$ cat src/rtl/cdc_rd_elastic_buf.sv
// -----------------------------------------------------------------------------
// cdc_rd_elastic_buf
//
// Read-domain elastic buffer that sits directly behind the CDC handshake block
// in the rclk domain. Words offered on the handshake's read side
// (rd_vld/rd_rdy) are stored in a small circular array and presented
// first-word-fall-through to the local consumer. Consumer back-pressure is
// therefore absorbed here instead of stalling the synchronizer loop. A
// protocol checker watches the upstream valid/ready contract and raises a
// sticky error flag.
//
// Optional feature macro: CDC_RD_BUF_STATS_EN
//   defined   -> xfer_cnt counts output transfers (wraps at 16 bits)
//   undefined -> counter compiled out, xfer_cnt tied to 16'h0000
//
// Parameters
//   DW     data width in bits
//   DEPTH  number of entries (power of two, >= 2)
//   AW     pointer index width, derived from DEPTH
//
// Ports
//   rclk      in   read-domain clock, rising edge
//   rd_rst    in   asynchronous active-high reset
//   rd_vld    in   upstream word valid
//   rd_data   in   upstream word
//   rd_rdy    out  buffer can accept a word
//   out_vld   out  head word valid
//   out_data  out  head word (FWFT)
//   out_rdy   in   consumer accepts the head word
//   level     out  stored entry count, 0..DEPTH
//   proto_err out  sticky upstream protocol violation
//   xfer_cnt  out  output transfer count
// -----------------------------------------------------------------------------
module cdc_rd_elastic_buf #(
    parameter int  DW    = 8,
    parameter int  DEPTH = 4,
    localparam int AW    = $clog2(DEPTH)
) (
    input  logic          rclk,
    input  logic          rd_rst,
    input  logic          rd_vld,
    input  logic [DW-1:0] rd_data,
    output logic          rd_rdy,
    output logic          out_vld,
    output logic [DW-1:0] out_data,
    input  logic          out_rdy,
    output logic [AW:0]   level,
    output logic          proto_err,
    output logic [15:0]   xfer_cnt
);

    // Pointer increment constant sized to the pointer width.
    localparam logic [AW:0] PTR_ONE = {{AW{1'b0}}, 1'b1};

    // Storage and pointers. The pointer MSB is the wrap bit that separates
    // full from empty when the indices match.
    logic [DW-1:0] mem_q [DEPTH];
    logic [AW:0]   wptr_q;
    logic [AW:0]   wptr_d;
    logic [AW:0]   rptr_q;
    logic [AW:0]   rptr_d;

    // Held low through reset and for the cycle it is released, so rd_rdy
    // first rises on the first rclk edge after rd_rst deasserts.
    logic          rdy_en_q;
    logic          rdy_en_d;

    // Protocol checker history: previous cycle stalled, and its data.
    logic          stall_q;
    logic          stall_d;
    logic [DW-1:0] hold_data_q;
    logic [DW-1:0] hold_data_d;
    logic          proto_err_q;
    logic          proto_err_d;

    // Decoded status and transfer strobes.
    logic          full_s;
    logic          empty_s;
    logic          push_s;
    logic          pop_s;
    logic          viol_s;
    logic [AW-1:0] widx_s;
    logic [AW-1:0] ridx_s;

    // Status decode: uses only pointer/enable flops, so rd_rdy and out_vld
    // have no combinational path from rd_vld or out_rdy.
    always_comb begin
        widx_s  = wptr_q[AW-1:0];
        ridx_s  = rptr_q[AW-1:0];
        empty_s = (wptr_q == rptr_q);
        full_s  = (wptr_q[AW] != rptr_q[AW]) && (widx_s == ridx_s);
        rd_rdy  = rdy_en_q && !full_s;
        out_vld = !empty_s;
        level   = wptr_q - rptr_q;
    end

    // Handshake strobes for this cycle.
    always_comb begin
        push_s = rd_vld && rd_rdy;
        pop_s  = out_vld && out_rdy;
    end

    // FWFT head read. The head is forced to zero while empty so that stale
    // or never-written entries are not exposed after reset.
    always_comb begin
        if (empty_s) begin
            out_data = {DW{1'b0}};
        end else begin
            out_data = mem_q[ridx_s];
        end
    end

    // Pointer next-state: each pointer advances on its own transfer and
    // wraps naturally through the MSB.
    always_comb begin
        wptr_d   = wptr_q;
        rptr_d   = rptr_q;
        rdy_en_d = 1'b1;
        if (push_s) begin
            wptr_d = wptr_q + PTR_ONE;
        end else begin
            wptr_d = wptr_q;
        end
        if (pop_s) begin
            rptr_d = rptr_q + PTR_ONE;
        end else begin
            rptr_d = rptr_q;
        end
    end

    // Pointer and ready-enable registers.
    always_ff @(posedge rclk or posedge rd_rst) begin
        if (rd_rst) begin
            wptr_q   <= {(AW+1){1'b0}};
            rptr_q   <= {(AW+1){1'b0}};
            rdy_en_q <= 1'b0;
        end else begin
            wptr_q   <= wptr_d;
            rptr_q   <= rptr_d;
            rdy_en_q <= rdy_en_d;
        end
    end

    // Storage array write. Contents are not reset; they are unreachable
    // once the pointers clear.
    always_ff @(posedge rclk) begin
        if (push_s) begin
            mem_q[widx_s] <= rd_data;
        end
    end

    // Protocol check: once a word has been offered and not taken, the
    // producer must keep rd_vld high with unchanged data until accepted.
    // The checker only observes; it never gates push_s.
    always_comb begin
        stall_d     = rd_vld && !rd_rdy;
        hold_data_d = rd_data;
        if (stall_q && (!rd_vld || (rd_data != hold_data_q))) begin
            viol_s = 1'b1;
        end else begin
            viol_s = 1'b0;
        end
        proto_err_d = proto_err_q || viol_s;
    end

    // Protocol checker registers; the error flag is sticky until reset.
    always_ff @(posedge rclk or posedge rd_rst) begin
        if (rd_rst) begin
            stall_q     <= 1'b0;
            hold_data_q <= {DW{1'b0}};
            proto_err_q <= 1'b0;
        end else begin
            stall_q     <= stall_d;
            hold_data_q <= hold_data_d;
            proto_err_q <= proto_err_d;
        end
    end

    // Sticky error output straight from its flop.
    always_comb begin
        proto_err = proto_err_q;
    end

`ifdef CDC_RD_BUF_STATS_EN
    logic [15:0] xfer_cnt_q;
    logic [15:0] xfer_cnt_d;

    // Output transfer counter next-state; wraps from 16'hFFFF to 16'h0000.
    always_comb begin
        if (pop_s) begin
            xfer_cnt_d = xfer_cnt_q + 16'h0001;
        end else begin
            xfer_cnt_d = xfer_cnt_q;
        end
    end

    // Output transfer counter register.
    always_ff @(posedge rclk or posedge rd_rst) begin
        if (rd_rst) begin
            xfer_cnt_q <= 16'h0000;
        end else begin
            xfer_cnt_q <= xfer_cnt_d;
        end
    end

    // Counter output straight from its flop.
    always_comb begin
        xfer_cnt = xfer_cnt_q;
    end
`else
    // Statistics disabled: the port stays but reads as zero.
    always_comb begin
        xfer_cnt = 16'h0000;
    end
`endif

endmodule

$ cat config.mk
export PLATFORM = ihp-sg13g2
export DESIGN_NAME = cdc_rd_elastic_buf
export DESIGN_NICKNAME = d
export VERILOG_FILES = /design/src/rtl/cdc_rd_elastic_buf.sv
export SDC_FILE = /design/constraint.sdc
export NUM_CORES = 1
export LEC_CHECK = 0
export BUFFER_PORTS_ARGS = -buffer_cell sg13g2_buf_2
export CAP_MARGIN = 5
export CORE_ASPECT_RATIO = 1.4
export CORE_UTILIZATION = 35
export CTS_BUF_LIST = sg13g2_buf_2
export CTS_CLUSTER_DIAMETER = 60
export CTS_CLUSTER_SIZE = 7
export DETAILED_ROUTE_END_ITERATION = 10
export GPL_TIMING_DRIVEN = 1
export PLACE_DENSITY_LB_ADDON = 0.25
export SLEW_MARGIN = 20
export SYNTH_ARGS = -nofsm -noshare
export SYNTH_HDL_FRONTEND = slang
export SYNTH_SLANG_ARGS = --single-unit
$ cat constraint.sdc
create_clock -name rclk -period 1.1 [get_ports rclk]
set_input_delay 0.165 -clock rclk [delete_from_list [all_inputs] [get_ports rclk]]
set_output_delay 0.165 -clock rclk [all_outputs]
set_load 0.1 [all_outputs]
# After elaboration in Yosys (flattened, before gate mapping)
# Memory sizes are Yosys's and may differ from the RTL's.
# Cells that the tools add are included.
# op_classes
add_sub_neg	3
multipliers	0
div	0
n_lt_le_gt_ge	0
n_eq_ne	4
n_shift	0
mux	4
bitwise_logic	0
n_reduce_logical	12
# op_table
op	n
8-bit 2-to-1 mux	1
8-bit != test	1
3-bit by 1-bit adder with 3-bit output, second input constant	2
1-bit logical AND	6
1-bit zero test	4
3-bit == test	1
1-bit 2-to-1 mux	3
3-bit subtractor	1
2-bit == test	1
1-bit logical OR	2
1-bit != test	1
# word_totals
register_bits	17
latch_bits	0
ram_bits	32
mem_bits_ro	0
inputBits	12
word_cells	30
n_memories	1
# memory_table
name	words	word_bits	read_ports	rd_ports_with_merged_regs	wr	line_no	text
mem_q	4	8	1	0	1	57	logic [DW-1:0] mem_q [DEPTH];

# Longest topological paths before layout
# Gate-level depths: netlist of run 1.
# logic_depth
depth_word	7
mapped_depth	7
depth_no_buf	4

# Worst setup path before layout of run 1
# Ideal clock, no wire load.
# synth_timing
path_kind	register to output
startpoint	register wptr_q[1]
endpoint	output port out_data[0]
t_arrival_ps	1308
required_ps	935
path_slack_ps	-373
path_stages_with_launch	5
n_path_buf	1
path_cell_list	dfrbpq_1 xnor2_1 nand3_1 buf_1 and2_1
# synth_via
elab_chain_cells	2
# synth_rtl
element	line_no	text
start, declared	58	logic [AW:0] wptr_q;
start signal, assigned	134	wptr_q <= {(AW+1){1'b0}};
start signal, assigned	138	wptr_q <= wptr_d;
3-bit == test	90	empty_s = (wptr_q == rptr_q);
8-bit 2-to-1 mux	106	if (empty_s) begin
end, declared	45	output logic [DW-1:0] out_data,
# No other way between the ends.

# Worst setup path after layout of run 1
# layout_timing
startpoint	register wptr_q[0]
endpoint	output port level[2]
# layout_via
elab_chain_cells	1
# layout_rtl
element	line_no	text
3-bit subtractor	94	level = wptr_q - rptr_q;
end, declared	47	output logic [AW:0] level,
# No other way between the ends.

==> results of run 1 <==
[worst paths after layout]
path	from	endpoint	slack (ns)
max in group asynchronous	rd_rst	hold_data_q[5]	0.65
worst max register to register	wptr_q[1]	mem_q[0][6]	-0.07
min in group asynchronous	rd_rst	wptr_q[0]	0.26
worst max-delay path	wptr_q[0]	level[2]	-0.27
worst min-delay path	rd_data[5]	hold_data_q[5]	0.03
worst min register to register	stall_q	proto_err	0.30
[sequential cells by signal, summed over array words and instances (netlist names)]
signal and count:
stall_q 1, mem_q 32, hold_data_q 8, rdy_en_q 1
wptr_q 3, rptr_q 3, proto_err 1
[cell type report]
| type | count | area, um^2 | share of cell area (%) |
|---|---|---|---|
| flip-flops and latches | 49 | 2411 | 42.30 |
| multi-input cells | 93 | 1517 | 26.61 |
| repair buffers | 70 | 1268 | 22.25 |
| tie cells | 49 | 355.6 | 6.238 |
| clock buffers | 9 | 81.65 | 1.432 |
| clock inverters | 7 | 38.10 | 0.6684 |
| inverters | 3 | 29.03 | 0.5092 |
[per-stage QoR]
step / TNS [ns] / area, um^2 / worst slack (ns) / hold WS (ns) / util (%)
3_5_place_dp: -0.6085 / 5202 / -0.03931 / 0.2806 / 45.49
2_1_floorplan: -0.3210 / 4567 / -0.2018 / 0.1972 / -
6_report: -4.205 / 5701 / -0.2672 / 0.03136 / 49.85
4_1_cts: -3.651 / 5492 / -0.2510 / 0.005369 / 48.02
3_3_place_gp: -0.2710 / 5202 / -0.02366 / 0.2767 / 45.49
5_1_grt: -9.061 / 5701 / -0.4043 / 0.0002203 / 49.85
[critical path, delay by kind of cell (launching register included)]
kind | cells | cell delay (ns)
simple gates | 2 | 0.14
xor+xnor | 1 | 0.19
buf+inv | 3 | 0.30
flops | 1 | 0.21
compound gates | 1 | 0.08
[synth_stat cells (all sizes together)]
library cell / number / area share, %
nor2b: 4 / 0.95
mux2: 32 / 14
nand3b: 1 / 0.30
nor3: 1 / 0.22
dfrbpq: 49 / 57
tielo: 1 / 0.17
nand3: 3 / 0.65
inv: 3 / 0.39
tiehi: 1 / 0.17
a21oi: 2 / 0.43
xor2: 5 / 1.7
nand4: 7 / 1.8
and2: 9 / 2.0
nand2: 2 / 0.35
buf: 26 / 6.4
nor2: 4 / 0.69
mux4: 8 / 7.3
nor4: 1 / 0.26
xnor2: 14 / 4.9
[logic make-up after synthesis]
| group | after synthesis | synth area share [%] |
|---|---|---|
| other | 2 | 0.3472 |
| DFF | 49 | 57.42 |
| xor gates and xnor gates | 19 | 6.597 |
| and+or+nand+nor | 32 | 7.205 |
| AOI/OAI and AO/OA | 2 | 0.4340 |
| buffers and inverters | 29 | 6.814 |
| muxes | 40 | 21.18 |
[power groups by stage]
stage	Clock (mW)	Sequential, mW	Combinational, mW
6_report	0.584	3.60	6.85
5_1_grt	0.669	3.65	7.14
4_1_cts	0.601	3.61	6.50
3_5_place_dp	0	3.65	6.18
3_3_place_gp	0	3.64	6.17
2_1_floorplan	0	3.58	3.55
[routing by layer]
| metal | vias to the layer above | routed length [um] | global-route usage (%) |
|---|---|---|---|
| Metal3 | 12 | 2909 | 7.036 |
| Metal2 | 602 | 4194 | 13.98 |
| Metal4 | 0 | 102 | 0 |
| Metal1 | 787 | - | - |
| Metal5 | - | 0 | 0 |
[cell usage in the layout, fill, tap and decap left out, types with 2 or more instances in the layout]
cell type      netlist  routed
dfrbpq_1            49      43
nor2b_2              1       2
buf_16               0      13
nand4_1              7       7
tiehi                1      33
buf_1               18      19
xor2_1               5       5
mux4_1               8       8
inv_1                3       9
dlygate4sd3_1        0       4
xnor2_1             14      14
nor2_1               4       3
buf_4                4       4
buf_8                3      10
and2_2               0       9
nor2b_1              3       2
dfrbpq_2             0       6
mux2_1              32      32
buf_2                1      29
nand3_1              3       3
nand2_2              0       2
tielo                1      16
[timing repair]
item,CTS,global route
hold endpoints to repair,0,4
endpoints found under the setup margin,44,50
resized for setup,17,18
hold buffers,0,4
setup buffers,14,8
pin swaps,11,11
==> run_results.csv, run 1 <==
group,metric,value,unit
run_status,status,"finished, violations left",
run_status,violations,"setup timing",
worst_setup_path,slowest_stage,"dfrbpq_2",
cells_and_area,drive_gt1_share,27.86,%
sta,slew_violations,0,
sta,setup_viol,44,
floorplanning,die-area,20930,um^2
pwr,p_int,7.160,mW
pwr,ir_worst_vdd,0.02405,V
sta,relSlewSlack,91.17,%
cts,cts_max_level,3,
worst_setup_path,cp_max_fo,4,
drt,ant_nets,0,
cells_and_area,diodes,0,
place,io_buffers,25,
grt,grt.total_usage,5.050,%
place,dp_hpwl,5147,um
sta,period_share,124.3,%
floorplanning,std_cell_rows,33,
cells_and_area,stdcell_count,280,
worst_setup_path,worstPathArrival,1.20,ns
cts,clkTransAtPathRegs,0.08,ns
worst_setup_path,startpoint_type,"flop",
drt,via_per_inst,5.004,
yosys,syn_area_per_cell,24.16,um^2
worst_setup_path,crit_chain,"buf_1 -> buf_8 -> nor2b_2 -> nand2_2 -> a21oi_2 -> xnor2_1 -> buf_16",
min_path,hold_path_depth,1,
pwr,leakagePower,406.0,nW
yosys,ys_warn_count,1,
pwr,cellPowerDensity,1937,nW/um^2
cells_and_area,nets,287,
drt,drc,0,
drt,routed-via-count,1401,
sta,timing.final.ws_setup,-0.2672,ns
pwr,p_clk_share,5.3,%
cts,cts-root-buf,"buf_2",
cells_and_area,fillCellCount,637,
floorplanning,ios,42,
yosys,yosysSeqAreaShare,57.42,%
floorplanning,die_x,127.4,um
yosys,netlist_area,4180,um^2
sta,fin_crit,1.367,ns
worst_setup_path,critPathKind,"flop to output pin",
yosys,synth-seq-cells,49,
place,place_inst,243,
floorplanning,start_util,36.55,%
yosys,synthCells,173,
grt,grt-ovfl-total,0,
grt,grt_pass1_wl,10970,um
sta,max_freq,731.4,MHz
cts,cts_tree,"done",
floorplanning,die_h,164.3,um
flow_run,drv_cap,0,
grt,grt_start_max_net_pins,9,
yosys,synth_cell_types,23,
cts,worstSkewPairLatency,0.26,ns
cts,cts.sinks,49,
pwr,p_comb_share,62.1,%
sta,drv_fanout,0,
pwr,pwr-share-seq,32.6,%
drt,wl,7206,um
pwr,switching_share,35.16,%
place,gp_congestion,0.4530,
cts,cts_buffers,9,
drt,wire_per_inst,25.74,um
worst_setup_path,critical_path_required,0.94,ns
worst_setup_path,reg2reg_depth,7,
floorplanning,n_tap_cell,0,
cells_and_area,area_delta_synth_final,36.37,%
pwr,power_switching,3.882,mW
sta,rsz0062_at_grt,"true",
floorplanning,fp.coreArea,11440,um^2
sta,hold_violations,0,
drt,dr.pass1.iters,4,
cts,clockBufferDepth,2,
grt,grt_pass1_vias,1515,
min_path,worstHoldPathType,"primary input to flop",
sta,skew,0.005832,ns
sta,tightest_slew,0.2215,ns
drt,drtIter0Drc,55,
worst_setup_path,end_kind,"output pin",
pwr,power.total,11.04,mW
grt,grt_antenna_before_repair,0,
worst_setup_path,slowest_delay,0.21,ns
Note: power is estimated with default switching activity, not from simulation.
==> run 2, diff against run 1 <==
--- a/config.mk
+++ b/config.mk
@@ -9,7 +9,6 @@
 export CAP_MARGIN = 5
 export CORE_ASPECT_RATIO = 1.4
 export CORE_UTILIZATION = 35
-export CTS_BUF_LIST = sg13g2_buf_2
 export CTS_CLUSTER_DIAMETER = 60
 export CTS_CLUSTER_SIZE = 7
 export DETAILED_ROUTE_END_ITERATION = 10
==> run 2 against run 1 <==
  * Clock power up 26%
  * Via count down 1.3%
  * Power down 0.32%
  * Worst hold slack better by 0.026 ns
  * Highest routed layer unchanged
  * Final cell count down 2.5%
  * Largest power group unchanged
  * Register-to-register slack about the same
  * Die area unchanged
  * Combinational power down 2.9%
  * Critical path depth unchanged
  * Sequential power about the same
  * Routed wire length down 0.64%
  * The run still ends with setup timing unresolved
==> run_results.csv, run 2 (same netlist as run 1, synthesis figures left out) <==
group,metric,value,unit
cts,cts_tree,"done",
floorplanning,std_cell_rows,33,
drt,drc,0,
sta,rsz0062_at_grt,"true",
worst_setup_path,worstPathArrival,1.15,ns
cells_and_area,top_regs,"mem_q (32), hold_data_q (8)",
sta,skew,0.004504,ns
sta,slew_violations,0,
sta,max_freq,761.3,MHz
drt,wl,7160,um
cts,worstSkewPairLatency,0.24,ns
sta,timing.final.ws_setup,-0.2135,ns
cells_and_area,mostFrequentLayoutCells,"43 x dfrbpq_1, 33 x tiehi, 32 x mux2_1",
cts,postCtsHoldBufs,0,
cts,cts_max_level,3,
pwr,ir_worst_vdd,0.01929,V
grt,grt_antenna_before_repair,0,
sta,fin_crit,1.313,ns
drt,dr.pass1.iters,4,
worst_setup_path,cp_max_fo,7,
cells_and_area,nets,280,
grt,grtUsagemetal2,13.64,%
place,dpl-instance-area,5202,um^2
grt,grtUsagemetal4,0,%
cts,cts.sinks,49,
place,place_inst,243,
worst_setup_path,crit_chain,"buf_2 -> buf_8 -> nor2b_2 -> nand2_2 -> a21oi_2 -> xnor2_1 -> buf_16",
place,io_buffers,25,
sta,setup_tns,-3.376,ns
grt,grt.busiest_layer,"Metal2",
worst_setup_path,critical_path_required,0.94,ns
pwr,cellPowerDensity,1962,nW/um^2
worst_setup_path,startpoint_type,"flop",
flow_run,drv_cap,0,
drt,drtIter0Drc,56,
worst_setup_path,critPathKind,"flop to output pin",
cts,clkTransAtPathRegs,0.05,ns
sta,period_share,119.4,%
floorplanning,fp.coreArea,11440,um^2
cells_and_area,diodes,0,
cts,cts-root-buf,"buf_4",
drt,via_per_inst,5.066,
cells_and_area,layout_commonest_cell,"dfrbpq_1",
worst_setup_path,end_kind,"output pin",
grt,grt.total_usage,5.010,%
cells_and_area,largest_reg_flops,32,
cells_and_area,stdcell_area,5610,um^2
cells_and_area,drive_gt1_share,27.84,%
floorplanning,die-area,20930,um^2
worst_setup_path,reg2reg_from,"rptr_q[1]",
drt,ant_nets,0,
sta,relSlewSlack,91.17,%
sta,drv_fanout,0,
grt,grt_start_max_net_pins,9,
sta,tightest_slew,0.2215,ns
cts,clockBufferDepth,2,
worst_setup_path,cp-startpoint,"wptr_q[0]",
grt,grt_pass1_wl,10810,um
floorplanning,ios,42,
pwr,leakagePower,409.7,nW
grt,grt_pass1_vias,1517,
min_path,worstHoldStart,"rd_data[1]",
grt,grt-ovfl-total,0,
floorplanning,n_tap_cell,0,
cells_and_area,largest_register,"mem_q",
cts,cts_buffers,9,
place,dp_hpwl,5147,um
grt,grt_use_metal3,7.158,%
floorplanning,start_util,36.55,%
run_status,violations,"setup timing",
min_path,worstHoldPathType,"primary input to flop",
run_status,status,"finished, violations left",
cells_and_area,stdcell_count,273,
sta,hold_violations,0,
drt,wire_per_inst,26.23,um
place,gp_congestion,0.4530,
worst_setup_path,slowest_delay,0.20,ns
drt,routed-via-count,1383,
place,dpl_worst_slack,-0.03931,ns
floorplanning,die_h,164.3,um
cells_and_area,area_delta_synth_final,34.20,%
worst_setup_path,slowest_stage,"dfrbpq_2",
floorplanning,die_x,127.4,um
sta,setup_viol,44,
## run 2: cell types whose count changed in the layout (fill, tap and decap cells not counted)
cell / before / now
buf_1: 19 / 16
buf_16: 13 / 12
buf_2: 29 / 21
buf_4: 4 / 13
dlygate4sd3_1: 4 / 0
inv_1: 9 / 10
inv_8: 1 / 0
nor2_1: 3 / 4
nor2_2: 1 / 0
## run 2: per-layer routing
metal   up-vias  wire [um]  share of wire (%)
Metal1      774          -                  -
Metal2      601       4137                 58
Metal3        8       2901                 41
Metal4        0        120                1.7
Metal5        -          0                  0
## run 2: critical path: cells and delay by family (launching register included)
| family | cells | cell delay [ns] |
|---|---|---|
| flops | 1 | 0.20 |
| xor+xnor | 1 | 0.19 |
| compound gates | 1 | 0.08 |
| buf+inv | 3 | 0.30 |
| simple gates | 2 | 0.14 |
## run 2: final timing paths
kind                            cells after the start  slack [ns]             end
worst max-delay path                                7       -0.21        level[2]
worst min register to register                      2        0.29       proto_err
worst max register to register                      7       -0.06     mem_q[0][6]
worst min-delay path                                1        0.06  hold_data_q[1]
min in group asynchronous                           2        0.29       wptr_q[0]
max in group asynchronous                           3        0.62       wptr_q[2]
## run 2: where the power goes
part	internal (mW)	total, mW	switching [mW]
logic	3.46	6.65	3.19
registers	3.39	3.62	0.238
clock network	0.321	0.733	0.411
total	7.16	11.0	3.84
## run 2: layout make-up
type | count | area [um^2]
tie | 49 | 355.6
multi-input combinational | 93 | 1513
sequential | 49 | 2411
inverter | 3 | 16.33
clock buffer | 9 | 130.6
timing repair buffer | 63 | 1145
fill | 641 | 5826
clock inverter | 7 | 38.10
## run 2: repair_timing
action	4_1_cts	5_1_grt
setup endpoints to repair	44	50
gates resized for setup	13	15
pin swaps	8	8
endpoints found under the hold margin	0	0
setup buffers	15	6
## run 2: stage by stage
| stage | power, mW | hold WS [ns] | util, % |
|---|---|---|---|
| finish | 11.01 | 0.05701 | 49.06 |
| global placement | 9.813 | 0.2767 | 45.49 |
| CTS | 10.82 | 0.04823 | 48.37 |
| floorplan | 7.126 | 0.1972 | - |
| global route | 11.43 | 0.02291 | 49.06 |
| detailed placement | 9.828 | 0.2806 | 45.49 |
